**src/rtl/plab3_mem_l2reqarbiter.sv**
```systemverilog
// Two-port request arbiter in front of a blocking L2 cache.
// One transaction is in flight end to end. Request and response are each
// registered once. The message bits are passed through untouched.
module plab3_mem_l2reqarbiter #(
   parameter int unsigned p_opaque_nbits = 8,
   parameter int unsigned p_addr_nbits   = 32,
   parameter int unsigned p_data_nbits   = 128,
   localparam int unsigned LenNbits  = $clog2(p_data_nbits / 8),
   localparam int unsigned ReqNbits  = 3 + p_opaque_nbits + p_addr_nbits + LenNbits
                                       + p_data_nbits,
   localparam int unsigned RespNbits = 3 + p_opaque_nbits + 2 + LenNbits + p_data_nbits
) (
   input  logic                 clk,
   input  logic                 reset,

   input  logic [ReqNbits-1:0]  in0_req_msg,
   input  logic                 in0_req_val,
   output logic                 in0_req_rdy,
   output logic [RespNbits-1:0] in0_resp_msg,
   output logic                 in0_resp_val,
   input  logic                 in0_resp_rdy,

   input  logic [ReqNbits-1:0]  in1_req_msg,
   input  logic                 in1_req_val,
   output logic                 in1_req_rdy,
   output logic [RespNbits-1:0] in1_resp_msg,
   output logic                 in1_resp_val,
   input  logic                 in1_resp_rdy,

   output logic [ReqNbits-1:0]  out_req_msg,
   output logic                 out_req_val,
   input  logic                 out_req_rdy,
   input  logic [RespNbits-1:0] out_resp_msg,
   input  logic                 out_resp_val,
   output logic                 out_resp_rdy,

   output logic                 grant_id
);

   localparam logic [1:0] StIdle = 2'd0;
   localparam logic [1:0] StSend = 2'd1;
   localparam logic [1:0] StWait = 2'd2;
   localparam logic [1:0] StResp = 2'd3;

   logic [1:0]           state_q,    state_d;
   logic                 rr_ptr_q,   rr_ptr_d;
   logic                 grant_q,    grant_d;
   logic [ReqNbits-1:0]  req_buf_q,  req_buf_d;
   logic [RespNbits-1:0] resp_buf_q, resp_buf_d;

   logic any_val;
   logic winner;

   // Port chosen this cycle: round-robin pointer breaks ties, otherwise the lone valid port.
   always_comb begin
      any_val = in0_req_val | in1_req_val;
      if (in0_req_val && in1_req_val) begin
         winner = rr_ptr_q;
      end else begin
         winner = in1_req_val;
      end
   end

   // Next-state and handshake outputs for the four-phase transaction.
   always_comb begin
      state_d      = state_q;
      rr_ptr_d     = rr_ptr_q;
      grant_d      = grant_q;
      req_buf_d    = req_buf_q;
      resp_buf_d   = resp_buf_q;
      in0_req_rdy  = 1'b0;
      in1_req_rdy  = 1'b0;
      out_req_val  = 1'b0;
      out_resp_rdy = 1'b0;
      in0_resp_val = 1'b0;
      in1_resp_val = 1'b0;

      case (state_q)
         StIdle: begin
            if (any_val) begin
               in0_req_rdy = ~winner;
               in1_req_rdy = winner;
               req_buf_d   = winner ? in1_req_msg : in0_req_msg;
               grant_d     = winner;
               rr_ptr_d    = ~winner;
               state_d     = StSend;
            end
         end
         StSend: begin
            out_req_val = 1'b1;
            if (out_req_rdy) begin
               state_d = StWait;
            end
         end
         StWait: begin
            out_resp_rdy = 1'b1;
            if (out_resp_val) begin
               resp_buf_d = out_resp_msg;
               state_d    = StResp;
            end
         end
         StResp: begin
            in0_resp_val = ~grant_q;
            in1_resp_val = grant_q;
            // Return to idle only; a new request is taken on the following cycle.
            if (grant_q ? in1_resp_rdy : in0_resp_rdy) begin
               state_d = StIdle;
            end
         end
         default: begin
            state_d = StIdle;
         end
      endcase
   end

   // Response data is broadcast; only the valid is steered to the requester.
   always_comb begin
      in0_resp_msg = resp_buf_q;
      in1_resp_msg = resp_buf_q;
      out_req_msg  = req_buf_q;
      grant_id     = grant_q;
   end

   // State and buffers; reset drops any in-flight transaction immediately.
   always_ff @(posedge clk or posedge reset) begin
      if (reset) begin
         state_q    <= StIdle;
         rr_ptr_q   <= 1'b0;
         grant_q    <= 1'b0;
         req_buf_q  <= '0;
         resp_buf_q <= '0;
      end else begin
         state_q    <= state_d;
         rr_ptr_q   <= rr_ptr_d;
         grant_q    <= grant_d;
         req_buf_q  <= req_buf_d;
         resp_buf_q <= resp_buf_d;
      end
   end

endmodule

```
**config.mk**
```make
export PLATFORM = ihp-sg13g2
export DESIGN_NAME = plab3_mem_l2reqarbiter
export DESIGN_NICKNAME = d
export VERILOG_FILES = /design/src/rtl/plab3_mem_l2reqarbiter.sv
export SDC_FILE = /design/constraint.sdc
export NUM_CORES = 1
export LEC_CHECK = 0
export BUFFER_PORTS_ARGS = -buffer_cell sg13g2_buf_2
export CORE_AREA = 25 25 305 308
export CTS_CLUSTER_SIZE = 6
export DETAILED_ROUTE_END_ITERATION = 10
export DIE_AREA = 0 0 330 333
export PLACE_DENSITY = 0.67
export SLEW_MARGIN = 5
export SYNTH_ARGS = -nofsm -noshare
export SYNTH_HDL_FRONTEND = slang
export SYNTH_SLANG_ARGS = --single-unit
```
**constraint.sdc**
```tcl
create_clock -name clk -period 6.7 [get_ports clk]
set_input_delay 0.67 -clock clk [delete_from_list [all_inputs] [get_ports clk]]
set_output_delay 0.67 -clock clk [all_outputs]
set_load 0.03 [all_outputs]
```
# [Word-level counts from Yosys, hierarchy flattened]
# Index checks and enable logic that the tools add are counted.
# W data, S select, Z words.
[word_totals] output_inout_bits=472 reg_bits=324 elab_cells=36 inputBits=503
[classes] n_mux=16 n_reduce_logical=5 n_eq_ne=7 bitwise=3
[op_table] cell="$mux W175" count=1
[op_table] cell="$mux W1" count=10
[op_table] cell="$mux W2" count=4
[op_table] cell="$ne A2 B2 Y1 const B" count=4
[op_table] cell="$pmux W2 S4" count=1
[op_table] cell="$eq A2 B2 Y1 const B" count=2
[op_table] cell="$reduce_and A2 Y1" count=2
[op_table] cell="$reduce_and A4 Y1" count=1
[op_table] cell="$eq A2 B1 Y1 const B" count=1
[op_table] cell="$logic_not A2 Y1" count=1
[op_table] cell="$not A1 Y1" count=2
[op_table] cell="$logic_and A1 B1 Y1" count=1
[op_table] cell="$or A1 B1 Y1" count=1

# [Longest topological paths before layout]
# Gate-level depths: netlist of the first run.
[logic_depth] word_depth=5 ltp_mapped=7 mapped_depth_nobuf=3

# [Least setup slack after synthesis of the first run]
# Ideal clock, no wire load.
[synth_path] path_type="input to output" startpoint="input port in0_req_val" endpoint="output port in1_req_rdy" cell_stages=5 setup_slack_ps=4882 arrival_ps=1148 path_cell_list="buf_8 -> nand2b_1 -> buf_4 -> buf_8 -> and3_1"
[synth_between] elab_chain_len=4 word_cells_on_any_way=5
[synth_lines] item="start, declared" line="17" source="input logic in0_req_val,"
[synth_lines] item="$logic_and A1 B1 Y1" line="57" source="if (in0_req_val && in1_req_val) begin"
[synth_lines] item="$mux W1" line="57"
[synth_lines] item="$mux W1 *" line="80" source="if (any_val) begin"
[synth_lines] item="$mux W1 *" line="78" source="case (state_q)"
[synth_lines] item="end, declared" line="25" source="output logic in1_req_rdy,"
# Mark *: on every way between the ends. The rest lies on a longest branch, timed or not.

# [Worst setup path in the final report of the first run]
[layout_path] startpoint="input port in1_req_val" endpoint="register req_buf_q[69], in the netlist out_req_msg[69]"
[layout_between] elab_chain_len=3 word_cells_on_any_way=5
[layout_lines] item="start, declared" line="24" source="input logic in1_req_val,"
[layout_lines] item="$logic_and A1 B1 Y1" line="57"
[layout_lines] item="$mux W1" line="57"
[layout_lines] item="$mux W175" line="83" source="req_buf_d = winner ? in1_req_msg : in0_req_msg;"
[layout_lines] item="end signal, assigned" line="136" source="req_buf_q <= req_buf_d;"
[layout_lines] item="end, declared" line="48" source="logic [ReqNbits-1:0] req_buf_q, req_buf_d;"
# Parallel ways exist; a longest one is shown, timed or not.
# A chain may end at the register's enable or synchronous reset.

==> results.toml, run 1 <==
[run_status]
status = "completed"

[timing]
drv_fanout = 0
final_max_slew_viol_count = 0
rsz0062_at_grt = "false"
period_needed_ns = 2.26
fmax_mhz = 443
post-route-period-util_pct = 33.7
maxSlewHeadroom_pct = 87.4
finalWorstSetupSlack_ns = 4.44
setup_tns_ns = 0
setup_violations = 0
finalHoldViolCount = 0
worst_clock_skew_ns = 0.00831
tightest_slew_ns = 0.316

[critical_path]
rr_endpoint = "out_req_msg[77]$_DFFE_PP0P_"
critical_path_buf_inv_count = 6
worstPathArrival_ns = 2.42
crit_top_cell = "buf_1"
path_class = "in2reg"
crit_path_start_kind = "input port"
r2r_slack_ns = 4.45
crit_fanout = 8
reg2regPathDepth = 11
cp_cell_sequence = "buf_2 > nor2_1 > buf_1 > buf_1 > buf_1 > buf_1 > buf_1 > o21ai_1 > nand3_1"
cpMaxStageDelayCell = "buf_1"
r2r-start = "state_q[0]$_DFFE_PP0P_"
cp.required_ns = 6.86
end_kind = "flop"
max_stage_delay_ns = 0.28
cp.depth = 9
critical-path-top-delay-family = "buffers and inverters"

[synthesis]
synth_area_sq_um = 29000
synthCells = 1515
synth_cell_type_count = 23
synthesis.nets = 2018
synth_top_area_share_pct = 54.8
ys_seq_area_share_pct = 54.8
yosys_warnings = 1
synthTopCellsByArea = "dfrbpq_1 (55%), nand4_1 (13%), mux2_1 (9.1%)"
avgSynthCellArea_sq_um = 19.1
synth_top_cell_by_area = "dfrbpq_1"
ys_seq_elements = 324

[power_and_ir_drop]
leakagePower_nw = 2730
ir_drop_uv = 3020
fin_total_pwr_mw = 10.4
powerDensity_nw_per_um2 = 262

[drt]
vias = 16614
drtAntennaViolNets = 0
wl_metal2_microns = 50400
dr.pass1.iters = 5
wl_per_cell_microns = 43.5
finalWirelength_microns = 110000
vias_per_cell = 6.58
wl_metal4_microns = 4720
drc = 0
drtIter0Drc = 1453
wl_metal3_microns = 54600

[global_route]
antenna_found_initial = 0
grt_max_degree = 9
track_usage_pct = 12.4
grt_pass1_wl_microns = 148000
grt_pass1_vias = 16951
grt_overflow = 0

[floorplan]
core_area_sq_um = 78100
rows = 74
initial_core_util_pct = 37.1
die_y_microns = 333
die_area_sq_um = 110000
top_level_ports = 975
die_w_microns = 330
num_tap_cells = 0

[clocking]
cts_resized = 0
numCtsBuffers = 63
root_buffer = "buf_16"
ctsHtreeMaxLevel = 3
cts_sinks = 324
hold_buffers = 0
insertion_delay_ns = 0.29
tritoncts = "done"
clk_pin_slew_ns = 0.02
cts_setup_buffers = 0
cts_buffer_depth = 3

[cells_and_area]
layout_commonest_cell = "buf_2"
antennaDiodeCount = 0
layout_common_cells = "buf_2 (974), nand4_1 (350), dfrbpq_1 (324)"
finalNetCount = 3029
syn_to_final_growth_pct = 36.8
drive_gt1_share_pct = 41.2

[placement]
dp_slack_ns = 4.18
dp_hpwl_microns = 94700
portBuffers = 974
gp_congestion = 0.685

[worst_hold_path]
hold_path_end = "out_req_msg[61]$_DFFE_PP0P_"
min-delay-start = "out_req_msg[61]$_DFFE_PP0P_"
hold_depth = 2
holdCritPathClass = "reg2reg"

[flow_run]
maxCapViolCount = 0
[worst register-to-register path, stage by stage, from the launching register on]
cell      delay, ns
dfrbpq_1       0.21
nor2_1         0.12
buf_1          0.18
buf_1          0.21
buf_1          0.18
buf_1          0.19
buf_1          0.18
buf_1          0.22
buf_1          0.21
buf_1          0.19
nand4_1        0.17
nand3_1        0.08
[through the flow]
stage,utilization [%],cell area [sq um],hold slack [ns],instances
5_1_grt,50.7,39600,0.334,2526
3_5_place_dp,47.0,36700,0.314,2461
2_1_floorplan,-,29000,0.297,1515
4_1_cts,50.7,39600,0.323,2526
6_report,50.7,39600,0.324,2526
3_3_place_gp,47.0,36700,0.308,2461
[cells by family (layout without fill, tap and decap cells)]
kind of cell	count (synthesis)	after routing	share of synthesized area [%]
AND/OR/NAND/NOR	542	542	19.2
flip-flops	324	324	54.8
multiplexers	146	146	9.14
buffers and inverters	323	1334	11.2
AO/OA/AOI/OAI	180	180	5.67
[worst max path at each step]
stage	startpoint	end	slack (ns)
floorplan	reset	grant_id$_DFFE_PP0P_	0.36
global placement	reset	out_req_msg[100]$_DFFE_PP0P_	4.24
detailed placement	reset	out_req_msg[130]$_DFFE_PP0P_	4.18
CTS	state_q[0]$_DFFE_PP0P_	out_req_msg[77]$_DFFE_PP0P_	4.47
global route	state_q[0]$_DFFE_PP0P_	out_req_msg[77]$_DFFE_PP0P_	4.28
finish	in1_req_val	out_req_msg[69]$_DFFE_PP0P_	4.44
[synthesized netlist by cell type, drive strengths merged]
| master | number |
|---|---|
| inv | 2 |
| nor2b | 3 |
| buf | 321 |
| or2 | 1 |
| and2 | 2 |
| nand3 | 175 |
| nand4 | 350 |
| mux2 | 146 |
| nand2b | 2 |
| and3 | 3 |
| dfrbpq | 324 |
| a22oi | 1 |
| o21ai | 175 |
| nand2 | 4 |
| a21o | 2 |
| nor2 | 2 |
| a21oi | 2 |
[power by group]
group / total, mW / switching (mW) / internal, mW
clock: 2.05 / 0.641 / 1.41
combinational: 3.93 / 2.57 / 1.36
sequential: 4.39 / 0.487 / 3.91
total: 10.4 / 3.70 / 6.67
[state kept, by name (all words and copies together) (netlist names)]
register,count
state_q,2
in0_resp_msg,145
rr_ptr_q,1
grant_id,1
out_req_msg,175
[metal layers]
| metal | part of all wire (%) | vias to the layer above | GRT usage (%) |
|---|---|---|---|
| Metal1 | - | 7850 | - |
| Metal2 | 46 | 8091 | 27.5 |
| Metal3 | 50 | 655 | 21.8 |
| Metal4 | 4.3 | 18 | 0.415 |
| Metal5 | 0.24 | - | 0.0722 |
[area by class of cell]
class	count	area (sq um)
fillers	4301	38500
flip-flops and latches	324	15900
repair buffers	1267	11000
multi-input cells	868	9850
clock buffers	65	2950
inverters	2	10.9
Power figures use the tool's default switching activity.
==> run 2, diff against run 1 <==
--- a/config.mk
+++ b/config.mk
@@ -6,11 +6,11 @@
 export NUM_CORES = 1
 export LEC_CHECK = 0
 export BUFFER_PORTS_ARGS = -buffer_cell sg13g2_buf_2
-export CORE_AREA = 25 25 305 308
+export CORE_AREA = 25 25 306 309
 export CTS_CLUSTER_SIZE = 6
 export DETAILED_ROUTE_END_ITERATION = 10
-export DIE_AREA = 0 0 330 333
-export PLACE_DENSITY = 0.67
+export DIE_AREA = 0 0 331 334
+export PLACE_DENSITY = 0.64
 export SLEW_MARGIN = 5
 export SYNTH_ARGS = -nofsm -noshare
 export SYNTH_HDL_FRONTEND = slang
==> constraint.sdc (replaced) <==
create_clock -name clk -period 2.3 [get_ports clk]
set_input_delay 0.23 -clock clk [delete_from_list [all_inputs] [get_ports clk]]
set_output_delay 0.23 -clock clk [all_outputs]
set_load 0.03 [all_outputs]
==> run 2 against run 1 <==
Against the previous run: clock skew grew 0.0018 ns; cell area increased by 1.3%; worst hold slack lost 0.19 ns; critical path type is now reg2out; sequential cell count unchanged; non-clock buffer count increased by 49; highest routed layer unchanged; register-to-register slack worse by 3.8 ns; global-route usage grew 0.38 points.
==> results.toml, run 2 (synthesis results as in run 1) <==
[power_and_ir_drop]
powerDensity_nw_per_um2 = 758
leakagePower_nw = 2720
ir_drop_uv = 18000

[cells_and_area]
layout_commonest_cell = "buf_2"
layout_common_cells = "buf_2 (988), nand4_1 (350), dfrbpq_1 (324)"
finalNetCount = 3078
antennaDiodeCount = 0
drive_gt1_share_pct = 41.4
largest_reg_flops = 175
syn_to_final_growth_pct = 38.6

[critical_path]
reg2regPathDepth = 6
crit_path_end = "in0_req_rdy"
crit_path_start = "state_q[0]$_DFFE_PP0P_"
path_class = "reg2out"
crit_path_start_kind = "flop"
rr_endpoint = "out_req_msg[154]$_DFFE_PP0P_"
r2r-start = "state_q[0]$_DFFE_PP0P_"
crit_fanout = 6
end_kind = "primary output"
r2r_slack_ns = 0.65
cp.required_ns = 2.07
worstPathArrival_ns = 1.63

[drt]
drtIter0Drc = 1320
wl_per_cell_microns = 44.1
dr.pass1.iters = 5
drtAntennaViolNets = 0
finalWirelength_microns = 114000
vias = 16703
drc = 0
vias_per_cell = 6.49

[global_route]
grt_pass1_vias = 17513
grt_pass1_wl_microns = 153000
grt_max_degree = 9
grt_overflow = 0
track_usage_pct = 12.7
antenna_found_initial = 0

[timing]
maxSlewHeadroom_pct = 82.4
period_needed_ns = 1.86
worst_clock_skew_ns = 0.0101
setup_violations = 0
setup_tns_ns = 0
finalWorstSetupSlack_ns = 0.440
final_max_slew_viol_count = 0
tightest_slew_ns = 0.441
post-route-period-util_pct = 80.9
rsz0062_at_grt = "false"
finalHoldViolCount = 0
drv_fanout = 0
fmax_mhz = 538

[clocking]
tritoncts = "done"
hold_buffers = 0
cts_buffer_depth = 3
cts_sinks = 324
root_buffer = "buf_16"
ctsHtreeMaxLevel = 3
cts_setup_buffers = 0
clk_pin_slew_ns = 0.02
insertion_delay_ns = 0.29
cts_resized = 0
numCtsBuffers = 63

[floorplan]
die_w_microns = 331
num_tap_cells = 0
die_area_sq_um = 111000
initial_core_util_pct = 36.9
die_y_microns = 334
core_area_sq_um = 78400
rows = 74
top_level_ports = 975

[placement]
dp_hpwl_microns = 98200
gp_congestion = 0.681
dp_slack_ns = 0.663
portBuffers = 974

[flow_run]
maxCapViolCount = 0

[run_status]
status = "completed"

[worst_hold_path]
holdCritPathClass = "in2reg"
## run 2: layout make-up
cell class	count	area, sq um
inverter	2	16.3
fill	4354	38300
sequential	324	15900
timing repair buffer	1316	11500
clock buffer	65	2950
multi-input combinational	868	9850
## run 2: worst min path at each step
| stage | from | endpoint | slack, ns | cells after the start |
|---|---|---|---|---|
| floorplan | state_q[1]$_DFFE_PP0P_ | state_q[1]$_DFFE_PP0P_ | 0.30 | 2 |
| global placement | out_req_msg[125]$_DFFE_PP0P_ | out_req_msg[125]$_DFFE_PP0P_ | 0.31 | 2 |
| detailed placement | out_req_msg[125]$_DFFE_PP0P_ | out_req_msg[125]$_DFFE_PP0P_ | 0.31 | 2 |
| CTS | in0_req_msg[125] | out_req_msg[125]$_DFFE_PP0P_ | 0.06 | 3 |
| global route | out_resp_msg[66] | in0_resp_msg[66]$_DFFE_PP0P_ | 0.06 | 2 |
| finish | out_resp_msg[102] | in0_resp_msg[102]$_DFFE_PP0P_ | 0.13 | 2 |
## run 2: report_power, final
part	internal (mW)	total (mW)	switching (mW)
sequential	11.4	12.8	1.44
clock	4.10	5.98	1.88
combinational	4.06	11.6	7.57
## run 2: through the flow
step | std cells | power (mW) | cell area, sq um | util (%) | hold slack [ns]
after floorplan | 1515 | 19.9 | 29000 | - | 0.297
after global placement | 2510 | 24.3 | 37200 | 47.4 | 0.306
after detailed placement | 2510 | 24.4 | 37200 | 47.4 | 0.313
after CTS | 2575 | 30.4 | 40200 | 51.2 | 0.0621
after global routing | 2575 | 31.5 | 40200 | 51.2 | 0.0556
final | 2575 | 30.4 | 40200 | 51.2 | 0.131
## run 2: per-layer routing
| metal | track usage [%] | share of wire (%) | wire (microns) | vias up |
|---|---|---|---|---|
| Metal2 | 28.3 | 47 | 53100 | 8108 |
| Metal4 | 0.534 | 3.6 | 4040 | 14 |
| Metal5 | 0.0343 | 0.17 | 192 | - |
| Metal3 | 22.6 | 50 | 56300 | 626 |
| Metal1 | - | - | - | 7955 |
## run 2: worst max-delay path, cell delays in order (launching register included)
cell      delay (ns)
dfrbpq_1        0.21
nor2_1          0.37
buf_1           0.27
buf_1           0.17
and3_1          0.17
buf_2           0.14
==> run 3, diff against run 2 <==
--- a/config.mk
+++ b/config.mk
@@ -5,12 +5,13 @@
 export SDC_FILE = /design/constraint.sdc
 export NUM_CORES = 1
 export LEC_CHECK = 0
+export ABC_AREA = 1
 export BUFFER_PORTS_ARGS = -buffer_cell sg13g2_buf_2
-export CORE_AREA = 25 25 306 309
+export CORE_AREA = 25 25 307 310
 export CTS_CLUSTER_SIZE = 6
 export DETAILED_ROUTE_END_ITERATION = 10
-export DIE_AREA = 0 0 331 334
-export PLACE_DENSITY = 0.64
+export DIE_AREA = 0 0 332 335
+export PLACE_DENSITY = 0.6
 export SLEW_MARGIN = 5
 export SYNTH_ARGS = -nofsm -noshare
 export SYNTH_HDL_FRONTEND = slang
==> constraint.sdc (replaced) <==
create_clock -name clk -period 1.82 [get_ports clk]
set_input_delay 0.182 -clock clk [delete_from_list [all_inputs] [get_ports clk]]
set_output_delay 0.182 -clock clk [all_outputs]
set_load 0.03 [all_outputs]
==> run 3 against run 2 <==
Against the previous run: via count fell by 19%; final cell count down 5.4%; synthesized cell count is 5.7% lower; non-clock buffer count decreased by 151; register-to-register slack got worse by 0.26 ns; sequential power grew 28%; critical path depth increased by 2; largest cell class unchanged.
==> results.toml, run 3 <==
[power_and_ir_drop]
ir_drop_uv = 15600
powerDensity_nw_per_um2 = 1020
leakagePower_nw = 2940
fin_total_pwr_mw = 38.2

[synthesis]
synth_area_sq_um = 26300
synthCells = 1428
yosysMostFrequentCell = "nand2_1"
ys_seq_elements = 324
synthFlopType = "dfrbpq_1"
synthTopCellsByArea = "dfrbpq_1 (60%), nand2_1 (15%), mux2_1 (10%)"
synthesis.nets = 1931
avgSynthCellArea_sq_um = 18.4
yosys_warnings = 1
ys_seq_area_share_pct = 60.4
ys_top_cells_by_count = "nand2_1 (534), dfrbpq_1 (324), nand3_1 (178), buf_1 (153), mux2_1 (145)"
synth_top_area_share_pct = 60.4
synth_cell_type_count = 19
synth_top_cell_by_area = "dfrbpq_1"

[drt]
wl_metal4_microns = 2060
drc = 0
wl_per_cell_microns = 41.4
dr.pass1.iters = 4
finalWirelength_microns = 101000
vias = 13606
wl_metal2_microns = 48000
drtIter0Drc = 755
wl_metal3_microns = 50800
vias_per_cell = 5.59
drtAntennaViolNets = 0

[critical_path]
worstPathArrival_ns = 1.44
crit_path_start_kind = "flop"
rr_endpoint = "out_req_msg[36]$_DFFE_PP0P_"
r2r_slack_ns = 0.39
end_kind = "primary output"
crit_fanout = 8
r2r-start = "state_q[0]$_DFFE_PP0P_"
cp.required_ns = 1.64
path_class = "reg2out"
reg2regPathDepth = 8

[timing]
rsz0062_at_grt = "false"
finalWorstSetupSlack_ns = 0.195
finalHoldViolCount = 0
fmax_mhz = 615
timing.hold.ws_ns = 0.0799
maxSlewHeadroom_pct = 84.0
tightest_slew_ns = 0.402
drv_fanout = 0
setup_tns_ns = 0
period_needed_ns = 1.62
setup_violations = 0
worst_clock_skew_ns = 0.00673
post-route-period-util_pct = 89.3
final_max_slew_viol_count = 0

[floorplan]
die_w_microns = 332
rows = 75
core_area_sq_um = 79700
initial_core_util_pct = 33.0
die_area_sq_um = 111000
num_tap_cells = 0
top_level_ports = 975
die_y_microns = 335

[worst_hold_path]
holdCritPathClass = "in2reg"
min-delay-start = "in1_req_msg[152]"
hold_path_end = "out_req_msg[152]$_DFFE_PP0P_"
hold_depth = 3

[cells_and_area]
finalNetCount = 2939
largest_reg_flops = 175
layout_common_cells = "buf_2 (994), nand2_1 (534), dfrbpq_1 (324)"
layout_commonest_cell = "buf_2"
fill_cells = 4632
drive_gt1_share_pct = 44.2
final_cell_area_sq_um = 37500
final_cell_count_no_fill = 2436
antennaDiodeCount = 0
fin_util_pct = 47.1
syn_to_final_growth_pct = 42.7

[global_route]
grt_overflow = 0
antenna_found_initial = 1
grt_pass1_wl_microns = 134000
grt_pass1_vias = 14668
track_usage_pct = 11.3
grt_max_degree = 9

[clocking]
hold_buffers = 0
cts_sinks = 324
clk_pin_slew_ns = 0.02
ctsHtreeMaxLevel = 3
cts_setup_buffers = 0
tritoncts = "done"
insertion_delay_ns = 0.28
root_buffer = "buf_16"
cts_resized = 0
cts_buffer_depth = 3
numCtsBuffers = 63

[placement]
portBuffers = 974
dp_hpwl_microns = 87800
placedCellCount = 2371
dp_slack_ns = 0.408
gp_congestion = 0.705
postPlaceCellArea_sq_um = 34600

[run_status]
status = "completed"

[flow_run]
maxCapViolCount = 0
-- run 3: final cells by class --
type	instances	area (sq um)	area share, %
inverter	7	43.5	0.116
timing repair buffer	1165	10400	27.7
clock buffer	65	2950	7.85
multi-input combinational	875	8280	22.1
sequential	324	15900	42.3
-- run 3: worst max-delay path by stage --
stage	from	slack [ns]	to
global route	state_q[0]$_DFFE_PP0P_	0.04	in0_req_rdy
floorplan	reset	0.02	grant_id$_DFFE_PP0P_
detailed placement	in0_req_val	0.41	out_req_msg[75]$_DFFE_PP0P_
CTS	state_q[0]$_DFFE_PP0P_	0.16	in0_req_rdy
finish	state_q[0]$_DFFE_PP0P_	0.20	in0_req_rdy
global placement	in0_req_val	0.44	out_req_msg[72]$_DFFE_PP0P_
-- run 3: per-layer routing --
metal	GRT usage (%)	part of all wire, %
Metal3	20.7	50
Metal2	24.6	48
Metal4	0.378	2.0
Metal5	0	0
-- run 3: logic make-up after synthesis --
family	share of synthesized area [%]
AND/OR/NAND/NOR	21.3
flip-flops	60.4
buffers and inverters	8.15
multiplexers	10.0
AO/OA/AOI/OAI	0.166
-- run 3: worst max-delay path: stages, from the launching register on --
cell and delay (ns):
dfrbpq_1 0.22, nor2_2 0.12, o21ai_1 0.10, nor2_2 0.08, buf_8 0.10, buf_1 0.15
buf_1 0.20, buf_2 0.17
-- run 3: where the power goes --
| group | switching [mW] | internal, mW | total, mW |
|---|---|---|---|
| Clock | 2.35 | 5.18 | 7.52 |
| Combinational | 9.15 | 5.18 | 14.3 |
| Sequential | 1.80 | 14.6 | 16.4 |
| Total | 13.3 | 25.0 | 38.2 |
